Note: the PDK is modified. The flow below ran on IHP SG13G2 with a modified .lib file, in which the cells' delays, pin capacitances and power were randomly rescaled. The results are therefore not those of the original IHP SG13G2. The other PDK files (.lef, .gds, wire RC) are unchanged.

--- src/rtl/alu_share_arbiter.sv ---
// alu_share_arbiter: round-robin arbiter and sequencer that shares one
// registered AND/OR/XOR/ADD unit between two valid/ready requesters.
// Each operation runs IDLE (accept) -> EXEC (compute) -> RESP (hold until
// the consumer accepts it).
// Optional feature: define ALU_PARITY_EN to add a registered Parity output
// (XOR-reduction of Result).
module alu_share_arbiter #(
  parameter int WIDTH = 24
) (
  input  logic             Clock,
  input  logic             Reset,
  input  logic             ReqValid0,
  output logic             ReqReady0,
  input  logic [1:0]       ReqOp0,
  input  logic [WIDTH-1:0] ReqA0,
  input  logic [WIDTH-1:0] ReqB0,
  input  logic             ReqValid1,
  output logic             ReqReady1,
  input  logic [1:0]       ReqOp1,
  input  logic [WIDTH-1:0] ReqA1,
  input  logic [WIDTH-1:0] ReqB1,
  output logic             RespValid,
  input  logic             RespReady,
  output logic             RespId,
  output logic [WIDTH-1:0] Result,
  output logic             Cout,
  output logic             Zero,
  output logic             Busy
`ifdef ALU_PARITY_EN
  ,
  output logic             Parity
`endif
);

  typedef enum logic [1:0] {
    IDLE = 2'd0,
    EXEC = 2'd1,
    RESP = 2'd2
  } state_t;

  typedef enum logic [1:0] {
    OP_AND = 2'b00,
    OP_OR  = 2'b01,
    OP_XOR = 2'b10,
    OP_ADD = 2'b11
  } op_t;

  state_t           state_q, state_d;
  logic             last_grant_q, last_grant_d;
  op_t              op_q, op_d;
  logic [WIDTH-1:0] a_q, a_d;
  logic [WIDTH-1:0] b_q, b_d;
  logic             id_q, id_d;
  logic [WIDTH-1:0] result_q, result_d;
  logic             cout_q, cout_d;
  logic             zero_q, zero_d;
`ifdef ALU_PARITY_EN
  logic             parity_q, parity_d;
`endif

  logic             any_valid;
  logic             grant_id;
  logic             accept;
  logic [WIDTH-1:0] alu_res;
  logic             alu_cout;
  logic [WIDTH:0]   alu_sum;

  // Grant selection: a lone requester wins; on contention the one not served last wins.
  always_comb begin
    any_valid = ReqValid0 | ReqValid1;
    grant_id  = (ReqValid0 && ReqValid1) ? ~last_grant_q : ReqValid1;
    accept    = (state_q == IDLE) && any_valid;
    ReqReady0 = accept && !grant_id;
    ReqReady1 = accept && grant_id;
  end

  // Shared ALU datapath on the latched operands; ADD keeps the carry as bit WIDTH.
  always_comb begin
    // NOTE: every output of a combinational block gets a default first so no path leaves it unassigned and a latch is inferred.
    alu_res  = '0;
    alu_cout = 1'b0;
    alu_sum  = {1'b0, a_q} + {1'b0, b_q};
    unique case (op_q)
      OP_AND: alu_res = a_q & b_q;
      OP_OR:  alu_res = a_q | b_q;
      OP_XOR: alu_res = a_q ^ b_q;
      OP_ADD: begin
        alu_res  = alu_sum[WIDTH-1:0];
        alu_cout = alu_sum[WIDTH];
      end
    endcase
  end

  // Next-state and next-register values for the IDLE/EXEC/RESP sequencer.
  always_comb begin
    state_d      = state_q;
    last_grant_d = last_grant_q;
    op_d         = op_q;
    a_d          = a_q;
    b_d          = b_q;
    id_d         = id_q;
    result_d     = result_q;
    cout_d       = cout_q;
    zero_d       = zero_q;
`ifdef ALU_PARITY_EN
    parity_d     = parity_q;
`endif
    unique case (state_q)
      IDLE: begin
        if (accept) begin
          op_d         = grant_id ? op_t'(ReqOp1) : op_t'(ReqOp0);
          a_d          = grant_id ? ReqA1 : ReqA0;
          b_d          = grant_id ? ReqB1 : ReqB0;
          id_d         = grant_id;
          last_grant_d = grant_id;
          state_d      = EXEC;
        end
      end
      EXEC: begin
        result_d = alu_res;
        cout_d   = alu_cout;
        zero_d   = (alu_res == '0);
`ifdef ALU_PARITY_EN
        parity_d = ^alu_res;
`endif
        state_d  = RESP;
      end
      RESP: begin
        if (RespReady) begin
          state_d = IDLE;
        end
      end
      default: state_d = IDLE;
    endcase
  end

  // Sequencer state, latched request and registered result; reset aborts any operation.
  always_ff @(posedge Clock or posedge Reset) begin
    if (Reset) begin
      state_q      <= IDLE;
      last_grant_q <= 1'b1;
      op_q         <= OP_AND;
      a_q          <= '0;
      b_q          <= '0;
      id_q         <= 1'b0;
      result_q     <= '0;
      cout_q       <= 1'b0;
      zero_q       <= 1'b0;
`ifdef ALU_PARITY_EN
      parity_q     <= 1'b0;
`endif
    end else begin
      // NOTE: non-blocking assignments so every flop samples the pre-edge values of the others.
      state_q      <= state_d;
      last_grant_q <= last_grant_d;
      op_q         <= op_d;
      a_q          <= a_d;
      b_q          <= b_d;
      id_q         <= id_d;
      result_q     <= result_d;
      cout_q       <= cout_d;
      zero_q       <= zero_d;
`ifdef ALU_PARITY_EN
      parity_q     <= parity_d;
`endif
    end
  end

  // Status and result outputs are taken straight from registers.
  always_comb begin
    RespValid = (state_q == RESP);
    Busy      = (state_q != IDLE);
    RespId    = id_q;
    Result    = result_q;
    Cout      = cout_q;
    Zero      = zero_q;
`ifdef ALU_PARITY_EN
    Parity    = parity_q;
`endif
  end

endmodule
--- config.mk ---
export PLATFORM = ihp-sg13g2
export DESIGN_NAME = alu_share_arbiter
export DESIGN_NICKNAME = d
export VERILOG_FILES = /design/src/rtl/alu_share_arbiter.sv
export SDC_FILE = /design/constraint.sdc
export NUM_CORES = 1
export LEC_CHECK = 0
export BUFFER_PORTS_ARGS = -buffer_cell sg13g2_buf_2
export CAP_MARGIN = 10
export CORE_ASPECT_RATIO = 1.4
export CORE_MARGIN = 20
export CORE_UTILIZATION = 55
export CTS_BUF_LIST = sg13g2_buf_2 sg13g2_buf_4 sg13g2_buf_8
export CTS_CLUSTER_SIZE = 5
export DETAILED_ROUTE_END_ITERATION = 16
export HOLD_SLACK_MARGIN = 0.06
export LIB_FILES = /design/modified/sg13g2_stdcell_typ_1p20V_25C.lib
export PLACE_DENSITY = 0.85
export SETUP_SLACK_MARGIN = 0.1
export SLEW_MARGIN = 40
export SYNTH_ARGS = -nofsm -noshare
export SYNTH_HDL_FRONTEND = slang
export SYNTH_SLANG_ARGS = --single-unit
--- constraint.sdc ---
create_clock -name Clock -period 4.94 [get_ports Clock]
set_clock_uncertainty 0.2 [all_clocks]
set_input_delay 0.494 -clock Clock [delete_from_list [all_inputs] [get_ports Clock]]
set_output_delay 0.494 -clock Clock [all_outputs]
set_load 0.02 [all_outputs]
--- ihp-sg13g2_excerpts/config.mk ---
# Excerpt of ihp-sg13g2/config.mk
# A value set with ?= is a default, which the design's own settings replace.
export DONT_USE_CELLS += \
sg13g2_lgcp_1 \
sg13g2_sighold \
sg13g2_slgcp_1 \
sg13g2_dfrbp_2
export IO_PLACER_V ?= Metal2
export IO_PLACER_H ?= Metal3
export MIN_ROUTING_LAYER    ?= Metal2
export MAX_ROUTING_LAYER    ?= Metal5
--- ihp-sg13g2_excerpts/tech.lef ---
# Excerpt of ihp-sg13g2/lef/sg13g2_tech.lef
LAYER Metal1
  TYPE ROUTING ;
  DIRECTION HORIZONTAL ;
  PITCH 0.42 ;
  WIDTH 0.16 ;
END Metal1
LAYER Metal2
  TYPE ROUTING ;
  DIRECTION VERTICAL ;
  PITCH 0.48 ;
  WIDTH 0.20 ;
END Metal2
LAYER Metal3
  TYPE ROUTING ;
  DIRECTION HORIZONTAL ;
  PITCH 0.42 ;
  WIDTH 0.20 ;
END Metal3
LAYER Metal4
  TYPE ROUTING ;
  DIRECTION VERTICAL ;
  PITCH 0.48 ;
  WIDTH 0.20 ;
END Metal4
LAYER Metal5
  TYPE ROUTING ;
  DIRECTION HORIZONTAL ;
  PITCH 0.42 ;
  WIDTH 0.20 ;
END Metal5
# Excerpt of ihp-sg13g2/lef/sg13g2_stdcell.lef
SITE CoreSite
  CLASS CORE ;
  SIZE 0.48 BY 3.78 ;
END CoreSite
--- ihp-sg13g2_excerpts/setRC.tcl ---
# Excerpt of ihp-sg13g2/setRC.tcl
# Resistance in kohm and capacitance in pF, per um of wire. Final timing uses extracted values instead.
set_layer_rc -layer Metal2 -resistance 2.53519E-03 -capacitance 1.69121E-04
set_layer_rc -layer Metal3 -resistance 1.54329E-03 -capacitance 1.82832E-04
set_layer_rc -layer Metal4 -resistance 6.31424E-04 -capacitance 1.66454E-04
set_layer_rc -layer Metal5 -resistance 6.84051E-04 -capacitance 8.57431E-05
set_wire_rc -signal -resistance 2.07259E-03 -capacitance 1.73072E-04
set_wire_rc -clock -resistance 2.48603E-03 -capacitance 1.44812E-04
--- ihp-sg13g2_excerpts/modified/cells.lib ---
/* Modified .lib (not the original IHP SG13G2 values) */
/* Excerpt of the modified library that the flow read. Cells: for some kinds of gate, the type with
   the most total area after synthesis (run 1). It also covers part of the worst setup path after
   layout (run 1). Delay tables are given for some arcs of that path, cut to the rows and columns
   near its slews and loads. Of an arc's conditions, only those that set its delay on the path are
   kept. Further tables are examples, with their first few index points only. Other cells,
   attributes and tables are omitted. */
/* /design/modified/sg13g2_stdcell_typ_1p20V_25C.lib (modified) */
library (sg13g2_stdcell_typ_1p20V_25C) {
  delay_model : table_lookup;
  capacitive_load_unit (1,pf);
  leakage_power_unit : "1pW";
  time_unit : "1ns";
  voltage_unit : "1V";
  input_threshold_pct_fall : 50;
  input_threshold_pct_rise : 50;
  nom_voltage : 1.2;
  output_threshold_pct_fall : 50;
  output_threshold_pct_rise : 50;
  slew_lower_threshold_pct_fall : 20;
  slew_lower_threshold_pct_rise : 20;
  slew_upper_threshold_pct_fall : 80;
  slew_upper_threshold_pct_rise : 80;
  power_lut_template (POWER_7x7ds1) {
    variable_1 : input_transition_time;
    variable_2 : total_output_net_capacitance;
  }
  lu_table_template (TIMING_DELAY_7x7ds1) {
    variable_1 : input_net_transition;
    variable_2 : total_output_net_capacitance;
  }
  power_lut_template (passive_POWER_7x1ds1) {
    variable_1 : input_transition_time;
  }
  cell (sg13g2_a221oi_1) {
    area : 14.5152;
    pin (Y) {
      direction : "output";
      function : "!((A1*A2)+(B1*B2)+C1)";
      max_capacitance : 0.3;
      timing () {
        related_pin : "B1";
        timing_sense : negative_unate;
        timing_type : combinational;
        when : "(A1 * !A2 * B2 * !C1)";
        cell_rise (TIMING_DELAY_7x7ds1) {
          index_1 ("0.0966, 0.174, 0.3294");
          index_2 ("0.001, 0.0234");
          values ( \
            "0.125768, 0.335729", \
            "0.145834, 0.362475", \
            "0.175036, 0.414348" \
          );
        }
      }
    }
    pin (A1) {
      direction : "input";
      capacitance : 0.00424217;
      rise_capacitance : 0.00420599;
      fall_capacitance : 0.00427835;
    }
    pin (A2) {
      direction : "input";
      capacitance : 0.00429353;
      rise_capacitance : 0.00436259;
      fall_capacitance : 0.00422449;
    }
    pin (B1) {
      direction : "input";
      capacitance : 0.00418208;
      rise_capacitance : 0.00417018;
      fall_capacitance : 0.00419398;
    }
    pin (B2) {
      direction : "input";
      capacitance : 0.00431944;
      rise_capacitance : 0.00441191;
      fall_capacitance : 0.00422699;
    }
    pin (C1) {
      direction : "input";
      capacitance : 0.00408394;
      rise_capacitance : 0.00419472;
      fall_capacitance : 0.00397315;
    }
  }
  cell (sg13g2_a22oi_1) {
    area : 10.8486;
    cell_leakage_power : 133.31;
    pin (Y) {
      direction : "output";
      function : "!((A1*A2)+(B1*B2))";
      max_capacitance : 0.3;
    }
    pin (A1) {
      direction : "input";
      capacitance : 0.00443816;
      rise_capacitance : 0.00440522;
      fall_capacitance : 0.00447111;
    }
    pin (A2) {
      direction : "input";
      capacitance : 0.00442684;
      rise_capacitance : 0.0045003;
      fall_capacitance : 0.00435339;
    }
    pin (B1) {
      direction : "input";
      capacitance : 0.00434415;
      rise_capacitance : 0.00454032;
      fall_capacitance : 0.004148;
    }
    pin (B2) {
      direction : "input";
      capacitance : 0.00431201;
      rise_capacitance : 0.00440267;
      fall_capacitance : 0.00422136;
    }
  }
  cell (sg13g2_and2_1) {
    area : 9.072;
    cell_leakage_power : 112.84;
    pin (X) {
      direction : "output";
      function : "(A*B)";
      max_capacitance : 0.3;
      timing () {
        related_pin : "A";
        timing_sense : positive_unate;
        timing_type : combinational;
        cell_fall (TIMING_DELAY_7x7ds1) {
          index_1 ("0.174, 0.3294");
          index_2 ("0.001, 0.0234");
          values ( \
            "0.174039, 0.266534", \
            "0.220059, 0.318299" \
          );
        }
      }
    }
    pin (A) {
      direction : "input";
      capacitance : 0.00333075;
      rise_capacitance : 0.00333312;
      fall_capacitance : 0.00332837;
    }
    pin (B) {
      direction : "input";
      capacitance : 0.00332232;
      rise_capacitance : 0.00339224;
      fall_capacitance : 0.00325239;
    }
  }
  cell (sg13g2_buf_1) {
    area : 7.2576;
    cell_leakage_power : 108.111;
    pin (X) {
      direction : "output";
      function : "A";
      max_capacitance : 0.3;
      timing () {
        related_pin : "A";
        timing_sense : positive_unate;
        timing_type : combinational;
        cell_rise (TIMING_DELAY_7x7ds1) {
          index_1 ("0.0966, 0.174, 0.3294, 0.6408, 1.263");
          index_2 ("0.0234, 0.039, 0.0648");
          values ( \
            "0.18952, 0.244951, 0.336156", \
            "0.216889, 0.272216, 0.363574", \
            "0.257434, 0.312656, 0.403602", \
            "0.31624, 0.370989, 0.461819", \
            "0.400268, 0.454918, 0.545023" \
          );
        }
      }
    }
    pin (A) {
      direction : "input";
      capacitance : 0.00314611;
      rise_capacitance : 0.00318689;
      fall_capacitance : 0.00310533;
    }
  }
  cell (sg13g2_dfrbpq_1) {
    area : 48.9888;
    cell_leakage_power : 306.31;
    pin (Q) {
      direction : "output";
      function : "IQ";
      max_capacitance : 0.3;
      timing () {
        related_pin : "CLK";
        timing_sense : non_unate;
        timing_type : rising_edge;
        cell_rise (TIMING_DELAY_7x7ds1) {
          index_1 ("0.0186, 0.0966, 0.174");
          index_2 ("0.039, 0.0648, 0.108");
          values ( \
            "0.47677, 0.606136, 0.821311", \
            "0.545641, 0.674363, 0.889681", \
            "0.591608, 0.72031, 0.935561" \
          );
        }
      }
    }
    pin (CLK) {
      direction : "input";
      capacitance : 0.0034344;
      rise_capacitance : 0.00368199;
      fall_capacitance : 0.00314555;
      internal_power () {
        rise_power (passive_POWER_7x1ds1) {
          index_1 ("0.0186, 0.0966, 0.174");
          values ( \
            "0.00695948, 0.00671611, 0.00673275" \
          );
        }
      }
    }
    pin (D) {
      direction : "input";
      capacitance : 0.00176033;
      rise_capacitance : 0.00174782;
      fall_capacitance : 0.00177285;
    }
    pin (RESET_B) {
      direction : "input";
      capacitance : 0.00630746;
      rise_capacitance : 0.00631977;
      fall_capacitance : 0.00629719;
    }
    ff (IQ,IQN) {
      clear : "RESET_B'";
      clocked_on : "CLK";
      next_state : "D";
    }
  }
  cell (sg13g2_inv_1) {
    area : 5.4432;
    cell_leakage_power : 49.7725;
    pin (Y) {
      direction : "output";
      function : "!(A)";
      max_capacitance : 0.3;
      timing () {
        related_pin : "A";
        timing_sense : negative_unate;
        timing_type : combinational;
        cell_rise (TIMING_DELAY_7x7ds1) {
          index_1 ("0.0186, 0.0966, 0.174");
          index_2 ("0.001, 0.0234, 0.039");
          values ( \
            "0.0201534, 0.083199, 0.125574", \
            "0.0390367, 0.124831, 0.168895", \
            "0.0484701, 0.157809, 0.207012" \
          );
        }
      }
    }
    pin (A) {
      direction : "input";
      capacitance : 0.00401443;
      rise_capacitance : 0.00408688;
      fall_capacitance : 0.00394199;
    }
  }
  cell (sg13g2_mux2_1) {
    area : 18.144;
    cell_leakage_power : 187.218;
    pin (X) {
      direction : "output";
      function : "(!S*A0)+(S*A1)";
      max_capacitance : 0.3;
      timing () {
        related_pin : "A0";
        timing_sense : positive_unate;
        timing_type : combinational;
        cell_rise (TIMING_DELAY_7x7ds1) {
          index_1 ("0.0186, 0.0966");
          index_2 ("0.001, 0.0234, 0.039");
          values ( \
            "0.125198, 0.23711, 0.307454", \
            "0.181476, 0.293915, 0.364412" \
          );
        }
      }
    }
    pin (A0) {
      direction : "input";
      capacitance : 0.00289177;
      rise_capacitance : 0.00293593;
      fall_capacitance : 0.0028476;
    }
    pin (A1) {
      direction : "input";
      capacitance : 0.00299999;
      rise_capacitance : 0.00304398;
      fall_capacitance : 0.00295601;
    }
    pin (S) {
      direction : "input";
      capacitance : 0.00525232;
      rise_capacitance : 0.00530045;
      fall_capacitance : 0.00520419;
    }
  }
  cell (sg13g2_nand2_1) {
    area : 7.2576;
    cell_leakage_power : 65.8089;
    pin (Y) {
      direction : "output";
      function : "!(A*B)";
      max_capacitance : 0.3;
      timing () {
        related_pin : "B";
        timing_sense : negative_unate;
        timing_type : combinational;
        cell_fall (TIMING_DELAY_7x7ds1) {
          index_1 ("0.0966, 0.174, 0.3294, 0.6408");
          index_2 ("0.001, 0.0234");
          values ( \
            "0.112822, 0.311963", \
            "0.139806, 0.371119", \
            "0.17451, 0.467938", \
            "0.22061, 0.618588" \
          );
        }
      }
      internal_power () {
        related_pin : "B";
        rise_power (POWER_7x7ds1) {
          index_1 ("0.0186, 0.0966, 0.174");
          index_2 ("0.001, 0.0234");
          values ( \
            "0.00170715, 0.00183627", \
            "0.00157364, 0.00171714", \
            "0.00167546, 0.00166317" \
          );
        }
      }
    }
    pin (A) {
      direction : "input";
      capacitance : 0.00328996;
      rise_capacitance : 0.00333751;
      fall_capacitance : 0.00324241;
    }
    pin (B) {
      direction : "input";
      capacitance : 0.00339506;
      rise_capacitance : 0.00352947;
      fall_capacitance : 0.00326063;
    }
  }
  cell (sg13g2_nor2_1) {
    area : 7.2576;
    cell_leakage_power : 45.6079;
    pin (Y) {
      direction : "output";
      function : "!(A+B)";
      max_capacitance : 0.3;
    }
    pin (A) {
      direction : "input";
      capacitance : 0.00310149;
      rise_capacitance : 0.00307242;
      fall_capacitance : 0.00313056;
    }
    pin (B) {
      direction : "input";
      capacitance : 0.00297744;
      rise_capacitance : 0.00305263;
      fall_capacitance : 0.00290225;
    }
  }
  cell (sg13g2_nor4_1) {
    area : 10.8864;
    pin (Y) {
      direction : "output";
      function : "!(A+B+C+D)";
      max_capacitance : 0.3;
      timing () {
        related_pin : "D";
        timing_sense : negative_unate;
        timing_type : combinational;
        cell_rise (TIMING_DELAY_7x7ds1) {
          index_1 ("0.174, 0.3294, 0.6408");
          index_2 ("0.001, 0.0234, 0.039");
          values ( \
            "0.134242, 0.460117, 0.675524", \
            "0.166408, 0.527593, 0.744365", \
            "0.212915, 0.647905, 0.880783" \
          );
        }
      }
    }
    pin (A) {
      direction : "input";
      capacitance : 0.00304648;
      rise_capacitance : 0.00301145;
      fall_capacitance : 0.00308151;
    }
    pin (B) {
      direction : "input";
      capacitance : 0.00306306;
      rise_capacitance : 0.00305375;
      fall_capacitance : 0.00307236;
    }
    pin (C) {
      direction : "input";
      capacitance : 0.00303178;
      rise_capacitance : 0.00304589;
      fall_capacitance : 0.00301765;
    }
    pin (D) {
      direction : "input";
      capacitance : 0.00288924;
      rise_capacitance : 0.00298295;
      fall_capacitance : 0.00279554;
    }
  }
  cell (sg13g2_o21ai_1) {
    area : 9.072;
    cell_leakage_power : 72.1848;
    pin (Y) {
      direction : "output";
      function : "!((A1+A2)*B1)";
      max_capacitance : 0.3;
      timing () {
        related_pin : "A1";
        timing_sense : negative_unate;
        timing_type : combinational;
        cell_rise (TIMING_DELAY_7x7ds1) {
          index_1 ("0.0186, 0.0966");
          index_2 ("0.001, 0.0234, 0.039");
          values ( \
            "0.112294, 0.375693, 0.556053", \
            "0.160185, 0.430134, 0.610969" \
          );
        }
      }
      internal_power () {
        related_pin : "B1";
        rise_power (POWER_7x7ds1) {
          index_1 ("0.0186, 0.0966");
          index_2 ("0.001, 0.0234, 0.039");
          values ( \
            "0.00127734, 0.0016647, 0.00165895", \
            "0.00116167, 0.00148667, 0.00151607" \
          );
        }
      }
    }
    pin (A1) {
      direction : "input";
      capacitance : 0.00411329;
      rise_capacitance : 0.0042263;
      fall_capacitance : 0.00400028;
    }
    pin (A2) {
      direction : "input";
      capacitance : 0.00407553;
      rise_capacitance : 0.0043036;
      fall_capacitance : 0.00384747;
    }
    pin (B1) {
      direction : "input";
      capacitance : 0.00391575;
      rise_capacitance : 0.00402554;
      fall_capacitance : 0.00380596;
    }
  }
  cell (sg13g2_or2_1) {
    area : 9.072;
    cell_leakage_power : 93.0649;
    pin (X) {
      direction : "output";
      function : "(A+B)";
      max_capacitance : 0.3;
      timing () {
        related_pin : "A";
        timing_sense : positive_unate;
        timing_type : combinational;
        cell_rise (TIMING_DELAY_7x7ds1) {
          index_1 ("0.0186, 0.0966, 0.174");
          index_2 ("0.001, 0.0234");
          values ( \
            "0.0766587, 0.166384", \
            "0.127201, 0.217638", \
            "0.159796, 0.251415" \
          );
        }
      }
    }
    pin (A) {
      direction : "input";
      capacitance : 0.00259219;
      rise_capacitance : 0.00258227;
      fall_capacitance : 0.0026021;
    }
    pin (B) {
      direction : "input";
      capacitance : 0.00241198;
      rise_capacitance : 0.00246641;
      fall_capacitance : 0.00235753;
    }
  }
  cell (sg13g2_xor2_1) {
    area : 14.5152;
    cell_leakage_power : 208.843;
    pin (X) {
      direction : "output";
      function : "(A^B)";
      max_capacitance : 0.3;
      timing () {
        related_pin : "A";
        timing_sense : non_unate;
        timing_type : combinational;
        cell_rise (TIMING_DELAY_7x7ds1) {
          index_1 ("0.0186, 0.0966");
          index_2 ("0.001, 0.0234, 0.039");
          values ( \
            "0.0645988, 0.209734, 0.309136", \
            "0.0960736, 0.246144, 0.34587" \
          );
        }
      }
    }
    pin (A) {
      direction : "input";
      capacitance : 0.00700923;
      rise_capacitance : 0.00709265;
      fall_capacitance : 0.00692579;
    }
    pin (B) {
      direction : "input";
      capacitance : 0.00626544;
      rise_capacitance : 0.00636446;
      fall_capacitance : 0.00616643;
    }
  }
}
The following results are with the modified .lib, not the original.
**Word level (Yosys, flattened, before mapping)**

Index checks and enable logic that the tools add are counted.

- Input port bits: 105
- Logic and storage cells: 42
- Bits in registers: 80

- Multiplexer cells: 9
- Equality and inequality tests: 7
- Add/sub/neg operators: 1
- Bitwise logic cells: 5
- Reductions and logical operators: 11

Operators by type and width:

| kind | number |
|---|---|
| $pmux W24 S4 | 1 |
| $mux W24 | 2 |
| $add A24 B24 Y25 | 1 |
| $and A24 B24 Y24 | 1 |
| $logic_not A24 Y1 | 1 |
| $or A24 B24 Y24 | 1 |
| $xor A24 B24 Y24 | 1 |
| $eq A2 B2 Y1 const B | 3 |
| $mux W2 | 3 |
| $pmux W2 S3 | 1 |
| $eq A2 B1 Y1 const B | 2 |
| $logic_and A1 B1 Y1 | 4 |
| $logic_not A2 Y1 | 2 |
| $reduce_and A2 Y1 | 2 |
| $mux W1 | 2 |
| $ne A2 B1 Y1 const B | 1 |
| $ne A2 B2 Y1 const B | 1 |
| $reduce_bool A2 Y1 | 1 |
| $logic_not A1 Y1 | 1 |
| $not A1 Y1 | 1 |
| $or A1 B1 Y1 | 1 |

**Logic depth before layout (Yosys ltp)**

Gate-level depths: netlist (run 1).

- Depth after elaboration: 4
- Depth in mapped cells: 15
- Mapped depth without buffers: 12

**Worst setup path after synthesis (run 1)**

OpenSTA, ideal clock, no wires.

- Kind: register -> register
- From: reg b_q[1]
- To: reg zero_q (netlist: Zero)
- Required time: 4.526 ns
- Clock period less this slack: 3.477 ns
- Path slack: 1.463 ns
- Cell stages (with the launch flop): 15
- Data arrival time: 3.063 ns
- Cells stage by stage: dfrbpq_1 -> a22oi_1 -> o21ai_1 -> buf_2 -> a21oi_1 -> a221oi_1 -> buf_2 -> a221oi_1 -> or3_1 -> a221oi_1 -> nand4_1 -> nand3b_1 -> nand4_1 -> nor4_1 -> a21o_1

- Cells in the longest elaborated chain, start to end: 3

Ends and longest elaborated chain:

| element | RTL line | source |
|---|---|---|
| start, declared | 52 | `logic [WIDTH-1:0] b_q, b_d;` |
| start signal, assigned | 144 | `b_q <= '0;` |
| start signal, assigned | 158 | `b_q <= b_d;` |
| $add A24 B24 Y25, or another cell as far along | 82 | `alu_sum = {1'b0, a_q} + {1'b0, b_q};` |
| $pmux W24 S4 * | 83 | `unique case (op_q)` |
| $logic_not A24 Y1 * | 122 | `zero_d = (alu_res == '0);` |
| end signal, assigned | 162 | `zero_q <= zero_d;` |
| end, declared | 56 | `logic zero_q, zero_d;` |

Every way passes the cells marked *; elsewhere a longest branch is shown, timed or not.
A chain may end at the register's enable or synchronous reset.

**Final worst setup path (run 1)**

- From: reg a_q[5]
- To: reg zero_q (netlist: Zero)

- Cells in the longest elaborated chain, start to end: 3

Ends and longest elaborated chain:

| element | RTL line | source |
|---|---|---|
| start, declared | 51 | `logic [WIDTH-1:0] a_q, a_d;` |
| start signal, assigned | 143 | `a_q <= '0;` |
| start signal, assigned | 157 | `a_q <= a_d;` |
| $add A24 B24 Y25, or another cell as far along | 82 |  |
| $pmux W24 S4 * | 83 |  |
| $logic_not A24 Y1 * | 122 |  |

Marks and branches as above.

**Cells and area after synthesis (run 1), for the excerpt's cell types**

Cells by type:

| library cell | number | area (µm²) |
|---|---|---|
| dfrbpq_1 | 80 | 3,919.1 |
| o21ai_1 | 105 | 952.6 |
| nand2_1 | 75 | 544.3 |
| a22oi_1 | 50 | 542.4 |
| mux2_1 | 25 | 453.6 |
| a221oi_1 | 30 | 435.5 |
| nor2_1 | 59 | 428.2 |
| buf_1 | 48 | 348.4 |
| and2_1 | 30 | 272.2 |
| inv_1 | 47 | 255.8 |
| xor2_1 | 14 | 203.2 |
| or2_1 | 12 | 108.9 |
| nor4_1 | 6 | 65.3 |
| other types (22) | 196 | 2,119.2 |
| total | 777 | 10,648.6 |

**Cell delays on the worst setup path of the routed design (run 1)**

Loads are pin plus wire capacitance. Wire resistance can move a delay away from a plain table lookup.

- Kind: register -> register
- Clock arrival at the launching flip-flop: 0.3384 ns

Arc by arc:

| library cell | timing arc | edges | wire delay to the input (ns) | input slew (ns) | load capacitance (pF) | cell delay (ns) |
|---|---|---|---|---|---|---|
| dfrbpq_1 | CLK to Q | rise to rise | 0.0000 | 0.0417 | 0.0396 | 0.5000 |
| nand2_1 | B to Y | rise to fall | 0.0005 | 0.2981 | 0.0196 | 0.4004 |
| and2_1 | A to X | fall to fall | 0.0002 | 0.3242 | 0.0105 | 0.2600 |
| a221oi_1 | A1 to Y | fall to rise | 0.0001 | 0.0778 | 0.0370 | 0.4634 |
| buf_1 | A to X | rise to rise | 0.0007 | 0.5268 | 0.0370 | 0.3423 |
| buf_1 | A to X | rise to rise | 0.0001 | 0.2012 | 0.0255 | 0.2313 |
| a21o_1 | A1 to X | rise to rise | 0.0002 | 0.1408 | 0.0056 | 0.1502 |
| a22oi_1 | B2 to Y | rise to fall | 0.0001 | 0.0443 | 0.0116 | 0.0927 |
| a221oi_1 | B1 to Y | fall to rise | 0.0001 | 0.1252 | 0.0061 | 0.1818 |
| nand4_1 | D to Y | rise to fall | 0.0001 | 0.1576 | 0.0045 | 0.2872 |
| nor4_1 | D to Y | fall to rise | 0.0000 | 0.2085 | 0.0114 | 0.2963 |
| nand4_1 | D to Y | rise to fall | 0.0002 | 0.3002 | 0.0046 | 0.3395 |
| nor4_1 | C to Y | fall to rise | 0.0000 | 0.2202 | 0.0057 | 0.2397 |
| a21o_1 | B1 to X | rise to rise | 0.0001 | 0.2155 | 0.0026 | 0.1250 |

- Data arrival time: 4.2509 ns
- Required time: 4.8694 ns
- Path slack: 0.6185 ns

The following results are with the modified .lib, not the original.
==> results of run 1 <==
-- worst min-delay path: stages --
cell     delay, ns
buf_2         0.07
a22oi_1       0.07
o21ai_1       0.08
-- worst max path at each step --
stage,startpoint,end,slack (ns),cells past startpoint
after floorplan,b_q[1],Zero,1.46,14
after global placement,b_q[1],Zero,0.62,14
after detailed placement,b_q[1],Zero,0.49,14
after CTS,b_q[1],Zero,0.45,14
after global routing,a_q[5],Zero,0.33,13
final,a_q[5],Zero,0.62,13
-- kinds of logic after synthesis --
group                  count (synthesis)
AO/OA/AOI/OAI                        257
AND/OR/NAND/NOR                      289
multiplexers                          25
flip-flops                            80
buffers and inverters                105
XOR/XNOR                              21
-- power groups by stage --
stage	registers, mW	logic, mW	clock network, mW
2_1_floorplan	1.04	1.36	0
3_3_place_gp	1.05	1.79	0
3_5_place_dp	1.06	1.81	0
4_1_cts	1.05	1.82	0.400
5_1_grt	1.09	2.05	0.426
6_report	1.06	1.85	0.391
-- layout make-up --
type	count	area, sq um
multi-input cells	592	5968
repair buffers	212	1785
flip-flops and latches	80	3919
inverters	47	255.8
clock buffers	17	401.0
fillers	978	6265
-- through the flow --
step | instance area, sq um | worst slack (ns) | utilization | hold WS [ns]
floorplan | 10650 | 1.463 | - | 0.2683
global placement | 11910 | 0.6248 | 0.6406 | 0.2889
detailed placement | 11910 | 0.4864 | 0.6406 | 0.2985
CTS | 12310 | 0.4488 | 0.6622 | 0.2259
global route | 12330 | 0.3346 | 0.6631 | 0.2352
finish | 12330 | 0.6185 | 0.6631 | 0.2474
-- sequential cells by signal, indices dropped and copies added, names as in the netlist --
name / count
b_q: 24
Zero: 1
a_q: 24
RespId: 1
Result: 24
last_grant_q: 1
state_q: 2
Cout: 1
op_q: 2
-- cell usage in the layout (no fill, tap or decap), types with 4 or more instances in the layout --
cell and n:
nor2b_1 6, and4_1 4, nor2_1 59, nor3_1 20
nand2b_1 7, o21ai_1 105, and2_1 30, a21o_1 18
a21oi_1 53, nor4_1 6, or2_1 12, or4_1 4
mux2_1 25, buf_1 76, dfrbpq_1 80, a221oi_1 30
and3_1 10, nand3_1 31, inv_1 47, buf_8 17
nand2_1 75, buf_2 136, a22oi_1 50, xnor2_1 7
xor2_1 14, nand4_1 14
-- metal layers --
metal   share of wire  routed length [um]  vias to the layer above
Metal5         0.0030                  74                        -
Metal4          0.056                1374                       10
Metal3           0.45               11130                      239
Metal2           0.49               11900                     2740
Metal1              -                   -                     3189
-- timing repair --
item	4_1_cts	5_1_grt
endpoints found under the setup margin	0	1
resized for setup	0	0
setup buffers	0	2
hold endpoints to repair	0	0
==> flow_summary.json, run 1 <==
{
  "synthXorXnorAreaFrac": 0.02863,
  "critPathKind": "flop to flop",
  "rsz0062_at_grt": "false",
  "whs_endpoint": "b_q[11]",
  "syn_to_final_growth_pct": 15.76,
  "maxCapViolations": 0,
  "synthMuxAreaShare": 0.04260,
  "top_usage_layer": "Metal2",
  "rr_worst_depth": 13,
  "grt_use_metal2": 0.2503,
  "vias": 6178,
  "core_area_sq_mm": 0.01859,
  "ios": 136,
  "peakVddDrop_mv": 4.321,
  "synthFlopType": "dfrbpq_1",
  "seq_power_share": 0.320,
  "power_frac_clock": 0.119,
  "clkSinkCount": 80,
  "routabilityCongestion": 0.5952,
  "fmax_ghz": 0.2314,
  "clk_path_buf_depth": 2,
  "drv_fanout": 1,
  "finalSetupViolCount": 0,
  "globalRoutemetal4Util": 0.004027,
  "grt_max_degree": 17,
  "intPower_mw": 1.577,
  "critPathSlowestCell": "dfrbpq_1",
  "r2r_slack_ns": 0.62,
  "grt_antenna_before_repair": 0,
  "p_comb_frac": 0.561,
  "fin_nets": 1055,
  "crit_required_ns": 4.87,
  "holdBufCountCts": 0,
  "worst-path-buf-inv": 2,
  "rows": 42,
  "place.port_buffers": 135,
  "grt_pass1_vias": 6113,
  "vias_per_cell": 6.517,
  "synth_compound_area_frac": 0.2493,
  "overflow": 0,
  "tns_ns": 0,
  "maxSlewHeadroom": 0.7496,
  "p_sw_frac": 0.5214,
  "slew_viol_final": 0,
  "die_w_um": 157.6,
  "clk_latency_ns": 0.34,
  "p_total_mw": 3.295,
  "yosysTopAreaCellShare": 0.3680,
  "ys_warn_count": 1,
  "worst-path-max-fanout": 7,
  "synth_cell_types": 35,
  "final_layout_size_suffix_gt1_frac": 0.1688,
  "yosys.area_share.simple": 0.2397,
  "diodes": 0,
  "synth_area_sq_mm": 0.01065,
  "worst_pin_slew_ns": 0.6279,
  "hpwl_mm": 20.08,
  "startpoint_type": "flop",
  "cp_cell_sequence": "nand2_1, and2_1, a221oi_1, buf_1, buf_1, a21o_1, a22oi_1, a221oi_1, nand4_1, nor4_1, nand4_1, nor4_1, a21o_1",
  "synth_comb_area_leader": "compound AO/OA/AOI/OAI gates",
  "r2r_start": "a_q[5]",
  "die_h_um": 204.7,
  "r2r-end": "Zero",
  "cts_tree": "done",
  "syn_area_per_cell_sq_um": 13.71,
  "ant_nets": 0,
  "crit_family": "simple AND/OR/NAND/NOR gates",
  "hold_start": "ReqB1[11]",
  "violations": "max-fanout violations",
  "min_period_ns": 4.321,
  "ys_seq_area_frac": 0.3680,
  "hold_depth": 3,
  "p_sw_mw": 1.718,
  "slowest_delay_ns": 0.50,
  "netlist_top_cells_area": "dfrbpq_1, o21ai_1, nand2_1",
  "end_kind": "flop",
  "crit_arrival_ns": 4.25,
  "dp_cells": 929,
  "cts_buffers": 17,
  "syn_nets": 882,
  "drt_pass1_iterations": 5,
  "layout.cells.non_filler": 948,
  "start_util": 0.5728,
  "power_density_mw_per_mm2": 267.2,
  "status": "finished, violations left",
  "wl_per_cell_um": 25.82,
  "htreeDepth": 4,
  "post-route-period-util": 0.8748,
  "p_leak_nw": 338.7,
  "drt_iter0_markers": 425,
  "dieArea_sq_mm": 0.03225,
  "track_usage": 0.1037,
  "nWellTaps": 0,
  "hold_viol": 0,
  "wl_mm": 24.48,
  "synth_seq_cells": 80,
  "grt_pass1_wl_mm": 38.48,
  "hp-class": "primary input to flop",
  "drc_errors": 0,
  "yosysTopAreaCell": "dfrbpq_1",
  "clockRootBuffer": "buf_8",
  "yosysMostFrequentCell": "o21ai_1",
  "path_clk_slew_ns": 0.04,
  "grt_util_metal3": 0.1686,
  "synthCells": 777,
  "synthTopCellsByCount": "o21ai_1, dfrbpq_1, nand2_1"
}
Power figures use the tool's default switching activity.
==> run 2, diff against run 1 <==
ABC_AREA = 1   (was default)
HOLD_SLACK_MARGIN = default   (was 0.06)
PLACE_DENSITY = 0.86   (was 0.85)
The following results are with the modified .lib, not the original.
==> run 2 against run 1 <==
  * The run still ends with max-fanout violations unresolved
  * Worst hold slack worse by 0.041 ns
  * Register-to-register slack improved by 0.70 ns
  * Wire length fell by 17%
  * Clock power about the same
  * Sequential cell count is the same
  * Utilization barely moved
  * Fmax rose by 19%
  * Global-route usage shrank 0.89 points
  * Die area fell by 6.3%
==> flow_summary.json, run 2 <==
{
  "status": "finished, violations left",
  "violations": "max-fanout violations",
  "seqCellArea_sq_mm": 0.003919,
  "netlist_top_cells_area": "dfrbpq_1, nor2_1, inv_1",
  "synthCells": 776,
  "power_density_mw_per_mm2": 274.9,
  "syn_area_per_cell_sq_um": 12.61,
  "grt_pass1_wl_mm": 32.41,
  "cts_tree": "done",
  "hp-class": "primary input to flop",
  "r2r_start": "op_q[0]",
  "rr_worst_depth": 27,
  "wl_mm": 20.39,
  "vias": 5194,
  "maxCapViolations": 0,
  "yosysTopAreaCellShare": 0.4006,
  "fmax_ghz": 0.2765,
  "routabilityCongestion": 0.5574,
  "end_kind": "flop",
  "layout_common_cells": "inv_1, nor2_1, buf_2",
  "yosysMostFrequentCell": "inv_1",
  "p_leak_nw": 315.7,
  "postCtsSetupBuffers": 0,
  "slew_viol_final": 0,
  "htreeDepth": 4,
  "track_usage": 0.09484,
  "final_layout_size_suffix_gt1_frac": 0.2334,
  "multi_input_area_sq_mm": 0.004471,
  "final_cell_area_sq_mm": 0.01154,
  "synth_seq_cells": 80,
  "hpwl_mm": 16.78,
  "timing.final.ws_setup_ns": 1.323,
  "tns_ns": 0,
  "startpoint_type": "flop",
  "clk_latency_ns": 0.35,
  "yosysTopAreaCell": "dfrbpq_1",
  "layout_commonest_cell": "inv_1",
  "hold_viol": 0,
  "place.port_buffers": 135,
  "crit_arrival_ns": 3.57,
  "crit_path_end": "Zero",
  "clkSinkCount": 80,
  "grt_pass1_vias": 5318,
  "diodes": 0,
  "syn_nets": 881,
  "ant_nets": 0,
  "ys_seq_area_frac": 0.4006,
  "critPathKind": "flop to flop",
  "wl_per_cell_um": 21.53,
  "holdWs_ns": 0.2064,
  "synth_cell_types": 26,
  "grt_antenna_before_repair": 0,
  "cts.repair.resized": 0,
  "dp_cells": 930,
  "drc_errors": 0,
  "synthTopCellsByCount": "inv_1, nor2_1, dfrbpq_1",
  "worst_pin_slew_ns": 0.4772,
  "fin_nets": 1054,
  "synthFlopType": "dfrbpq_1",
  "clockRootBuffer": "buf_8",
  "overflow": 0,
  "die_h_um": 197.8,
  "vias_per_cell": 5.485,
  "drt_pass1_iterations": 4,
  "core_area_sq_mm": 0.01741,
  "dieArea_sq_mm": 0.03021,
  "post-route-period-util": 0.7321,
  "die_w_um": 152.7,
  "clk_path_buf_depth": 2,
  "worst-path-max-fanout": 8,
  "dp_slack_ns": 1.363,
  "peakVddDrop_mv": 3.492,
  "nWellTaps": 0,
  "nFillCells": 907,
  "min_period_ns": 3.617,
  "path_clk_slew_ns": 0.04,
  "r2r-end": "Zero",
  "rows": 41,
  "maxSlewHeadroom": 0.8097,
  "synth_area_sq_mm": 0.009783,
  "syn_to_final_growth_pct": 17.92,
  "holdBufCountCts": 0,
  "crit_required_ns": 4.89,
  "rsz0062_at_grt": "false",
  "layout.cells.non_filler": 947,
  "cts_buffers": 17,
  "place_area_sq_mm": 0.01114,
  "grt_max_degree": 17,
  "ys_warn_count": 1,
  "drv_fanout": 1,
  "drt_iter0_markers": 247,
  "finalSetupViolCount": 0,
  "r2r_slack_ns": 1.32,
  "cp-startpoint": "op_q[0]",
  "start_util": 0.5620,
  "ios": 136
}
run 2: changes by cell type after synthesis, moves of 29 or more:
cell	before	now
nand2_1	75	5
a22oi_1	50	21
inv_1	47	202
nand3_1	31	0
and2_1	30	1
nor2_1	59	169
o21ai_1	105	0
run 2: cell type report:
class                      count  area share
timing repair buffer         186      0.1383
multi-input combinational    455      0.3875
inverter                     209     0.09972
clock buffer                  17     0.03476
sequential                    80      0.3397
run 2: cell families (layout without fill, tap and decap cells):
family                 after synthesis  in the layout  synth area share
AO/OA/AOI/OAI                      134            134            0.1507
XOR/XNOR                             6              6          0.008903
buffers and inverters              241            412            0.1424
flip-flops                          80             80            0.4006
multiplexers                        16             16           0.02968
AND/OR/NAND/NOR                    299            299            0.2676
run 2: per-layer routing:
layer | part of all wire | up-vias | wire (um) | track usage
Metal3 | 0.44 | 118 | 9067 | 0.1485
Metal5 | 0.00025 | - | 5 | 0
Metal2 | 0.52 | 2251 | 10650 | 0.2422
Metal4 | 0.032 | 2 | 661 | 0.0004572
Metal1 | - | 2823 | - | -
run 2: metrics by stage:
stage	utilization	power (mW)
finish	0.6627	3.171
global placement	0.6397	2.730
floorplan	-	2.337
global route	0.6627	3.444
detailed placement	0.6397	2.768
CTS	0.6627	3.179
run 2: how the worst min path moves through the flow:
stage	startpoint	to	slack, ns	depth (start not counted)
2_1_floorplan	last_grant_q	last_grant_q	0.27	2
3_3_place_gp	Result[4]	Result[4]	0.28	2
3_5_place_dp	Result[4]	Result[4]	0.30	2
4_1_cts	ReqB0[20]	b_q[20]	0.19	3
5_1_grt	ReqB0[13]	b_q[13]	0.16	3
6_report	ReqB0[22]	b_q[22]	0.21	3
run 2: worst max-delay path, cell delays in order, from the launching register on:
cell and delay (ns):
dfrbpq_1 0.37, buf_1 0.28, inv_2 0.16, nor4_1 0.22, nor3_1 0.10, nor3_1 0.13
inv_1 0.06, nor3_2 0.12, nand2_2 0.11, nor2_1 0.09, nor2b_2 0.15, nand2_2 0.13
nor2_2 0.10, nor2b_2 0.14, nand2_2 0.11, nor3_2 0.13, inv_1 0.06, nor3_2 0.09
inv_1 0.06, nor3_2 0.08, inv_1 0.05, nor3_2 0.08, inv_1 0.05, nor3_2 0.08
inv_1 0.05, nor3_2 0.09, a21oi_1 0.09, inv_1 0.04
run 2: where the power goes:
| part | switching, mW | total [mW] | internal [mW] |
|---|---|---|---|
| sequential | 0.134 | 0.969 | 0.835 |
| combinational | 1.20 | 1.81 | 0.612 |
| clock | 0.194 | 0.393 | 0.199 |
==> run 3, diff against run 2 <==
CORE_UTILIZATION = 51   (was 55)
PLACE_DENSITY = 0.84   (was 0.86)
clock period = 3.2 ns   (was 4.94 ns; I/O delays follow)
The following results are with the modified .lib, not the original.
==> run 3 against run 2 <==
  * The flow finishes with violations (max-fanout violations, negative setup slack)
  * Wire length grew 2.7%
  * Non-clock buffer count up 47
  * Sequential share of layout area is 1.3 points lower
  * Combinational power increased by 68%
  * Via count increased by 1.3%
  * Worst hold slack lost 0.17 ns
  * Largest cell class unchanged
  * Largest power group unchanged
==> flow_summary.json, run 3 (synthesis gave the netlist of run 2 again) <==
{
  "status": "finished, violations left",
  "violations": "max-fanout violations, negative setup slack",
  "crit_family": "simple AND/OR/NAND/NOR gates",
  "clkSinkCount": 80,
  "dp_cells": 959,
  "wl_mm": 20.93,
  "crit_arrival_ns": 3.30,
  "layout_common_cells": "inv_1, nor2_1, buf_2",
  "routabilityCongestion": 0.5753,
  "hp-class": "primary input to flop",
  "cts_tree": "done",
  "nFillCells": 979,
  "hold_viol": 0,
  "syn_to_final_growth_pct": 22.92,
  "hpwl_mm": 17.11,
  "crit_top_cell": "nor3_2",
  "drc_errors": 0,
  "finalSetupViolCount": 6,
  "maxCapViolations": 0,
  "min_period_ns": 3.361,
  "htreeDepth": 4,
  "ant_nets": 0,
  "grt_pass1_wl_mm": 32.57,
  "post-route-period-util": 1.050,
  "clk_path_buf_depth": 2,
  "die_w_um": 157.1,
  "drt_pass1_iterations": 4,
  "layout.cells.non_filler": 994,
  "overflow": 0,
  "power_density_mw_per_mm2": 427.5,
  "layout_commonest_cell": "inv_1",
  "multi_input_area_sq_mm": 0.004600,
  "final_layout_size_suffix_gt1_frac": 0.2575,
  "crit_required_ns": 3.14,
  "drt_iter0_markers": 321,
  "slowest_delay_ns": 0.36,
  "core_area_sq_mm": 0.01852,
  "worst-path-buf-inv": 8,
  "diodes": 0,
  "p_leak_nw": 348.1,
  "seqCellArea_sq_mm": 0.003928,
  "wl_per_cell_um": 21.06,
  "rsz0062_at_grt": "true",
  "fmax_ghz": 0.2975,
  "rows": 42,
  "critPathKind": "flop to flop",
  "worst-path-max-fanout": 4,
  "die_h_um": 203.9,
  "place.port_buffers": 135,
  "grt_antenna_before_repair": 0,
  "ios": 136,
  "p_total_mw": 5.141,
  "post-route-util": 0.6494,
  "critPathSlowestCell": "dfrbpq_2",
  "grt_max_degree": 17,
  "timing.final.ws_setup_ns": -0.1615,
  "drv_fanout": 1,
  "peakVddDrop_mv": 5.597,
  "slew_viol_final": 0,
  "worst_pin_slew_ns": 0.4134,
  "start_util": 0.5283,
  "path_clk_slew_ns": 0.05,
  "vias": 5260,
  "fin_nets": 1101,
  "vias_per_cell": 5.292,
  "clk_latency_ns": 0.35,
  "maxSlewHeadroom": 0.8351,
  "end_kind": "flop",
  "grt_pass1_vias": 5221,
  "nWellTaps": 0,
  "startpoint_type": "flop",
  "cts_buffers": 17,
  "clockRootBuffer": "buf_8",
  "dieArea_sq_mm": 0.03202,
  "track_usage": 0.09010
}
## run 3: changes by cell type in the layout (fill, tap and decap cells not counted), sizes merged
| cell | previous run | this run |
|---|---|---|
| buf | 203 | 250 |
## run 3: area by class of cell
type	instances	area share
repair buffers	233	0.1616
clock buffers	17	0.03334
flip-flops and latches	80	0.3266
inverters	209	0.09596
multi-input cells	455	0.3825
## run 3: power breakdown
part	switching [mW]	internal [mW]
logic	1.98	1.06
registers	0.208	1.29
clock network	0.296	0.307
## run 3: layer usage
| layer | vias up | GRT usage | wire length (um) |
|---|---|---|---|
| Metal5 | - | 0 | 71 |
| Metal4 | 6 | 0 | 846 |
| Metal3 | 102 | 0.1465 | 9160 |
| Metal2 | 2236 | 0.2211 | 10860 |
| Metal1 | 2916 | - | - |
## run 3: worst paths after layout
kind                           start   endpoint  slack (ns)  depth (start not counted)
min reg2reg                Result[1]  Result[1]        0.29                          2
min in group asynchronous      Reset     b_q[0]        0.27                          2
max reg2reg                   b_q[0]       Zero       -0.16                         30
max in group asynchronous      Reset    b_q[10]        1.74                          4
min                        ReqB0[11]    b_q[11]        0.03                          3
max                           b_q[0]       Zero       -0.16                         30
## run 3: timing repair
item,in CTS,in global routing
setup buffers,14,4
pin swaps,13,8
endpoints found under the setup margin,7,9
resized for setup,19,13
hold buffers,0,0
endpoints found under the hold margin,0,0
## run 3: tightest hold or removal path, cell delays in order
cell and delay, ns:
buf_2 0.07, a221oi_1 0.07, inv_1 0.03
## run 3: per-stage QoR
stage	worst slack, ns	setup TNS (ns)	hold slack [ns]	instance area (sq um)
after global routing	-0.3590	-2.068	0.01057	12030
after global placement	-0.04957	-0.04957	0.2704	11350
after floorplan	0.1162	0	0.2709	9783
after detailed placement	-0.1112	-0.2708	0.2725	11350
final	-0.1615	-0.5853	0.03495	12030
after CTS	-0.09185	-0.1896	0.02390	11930
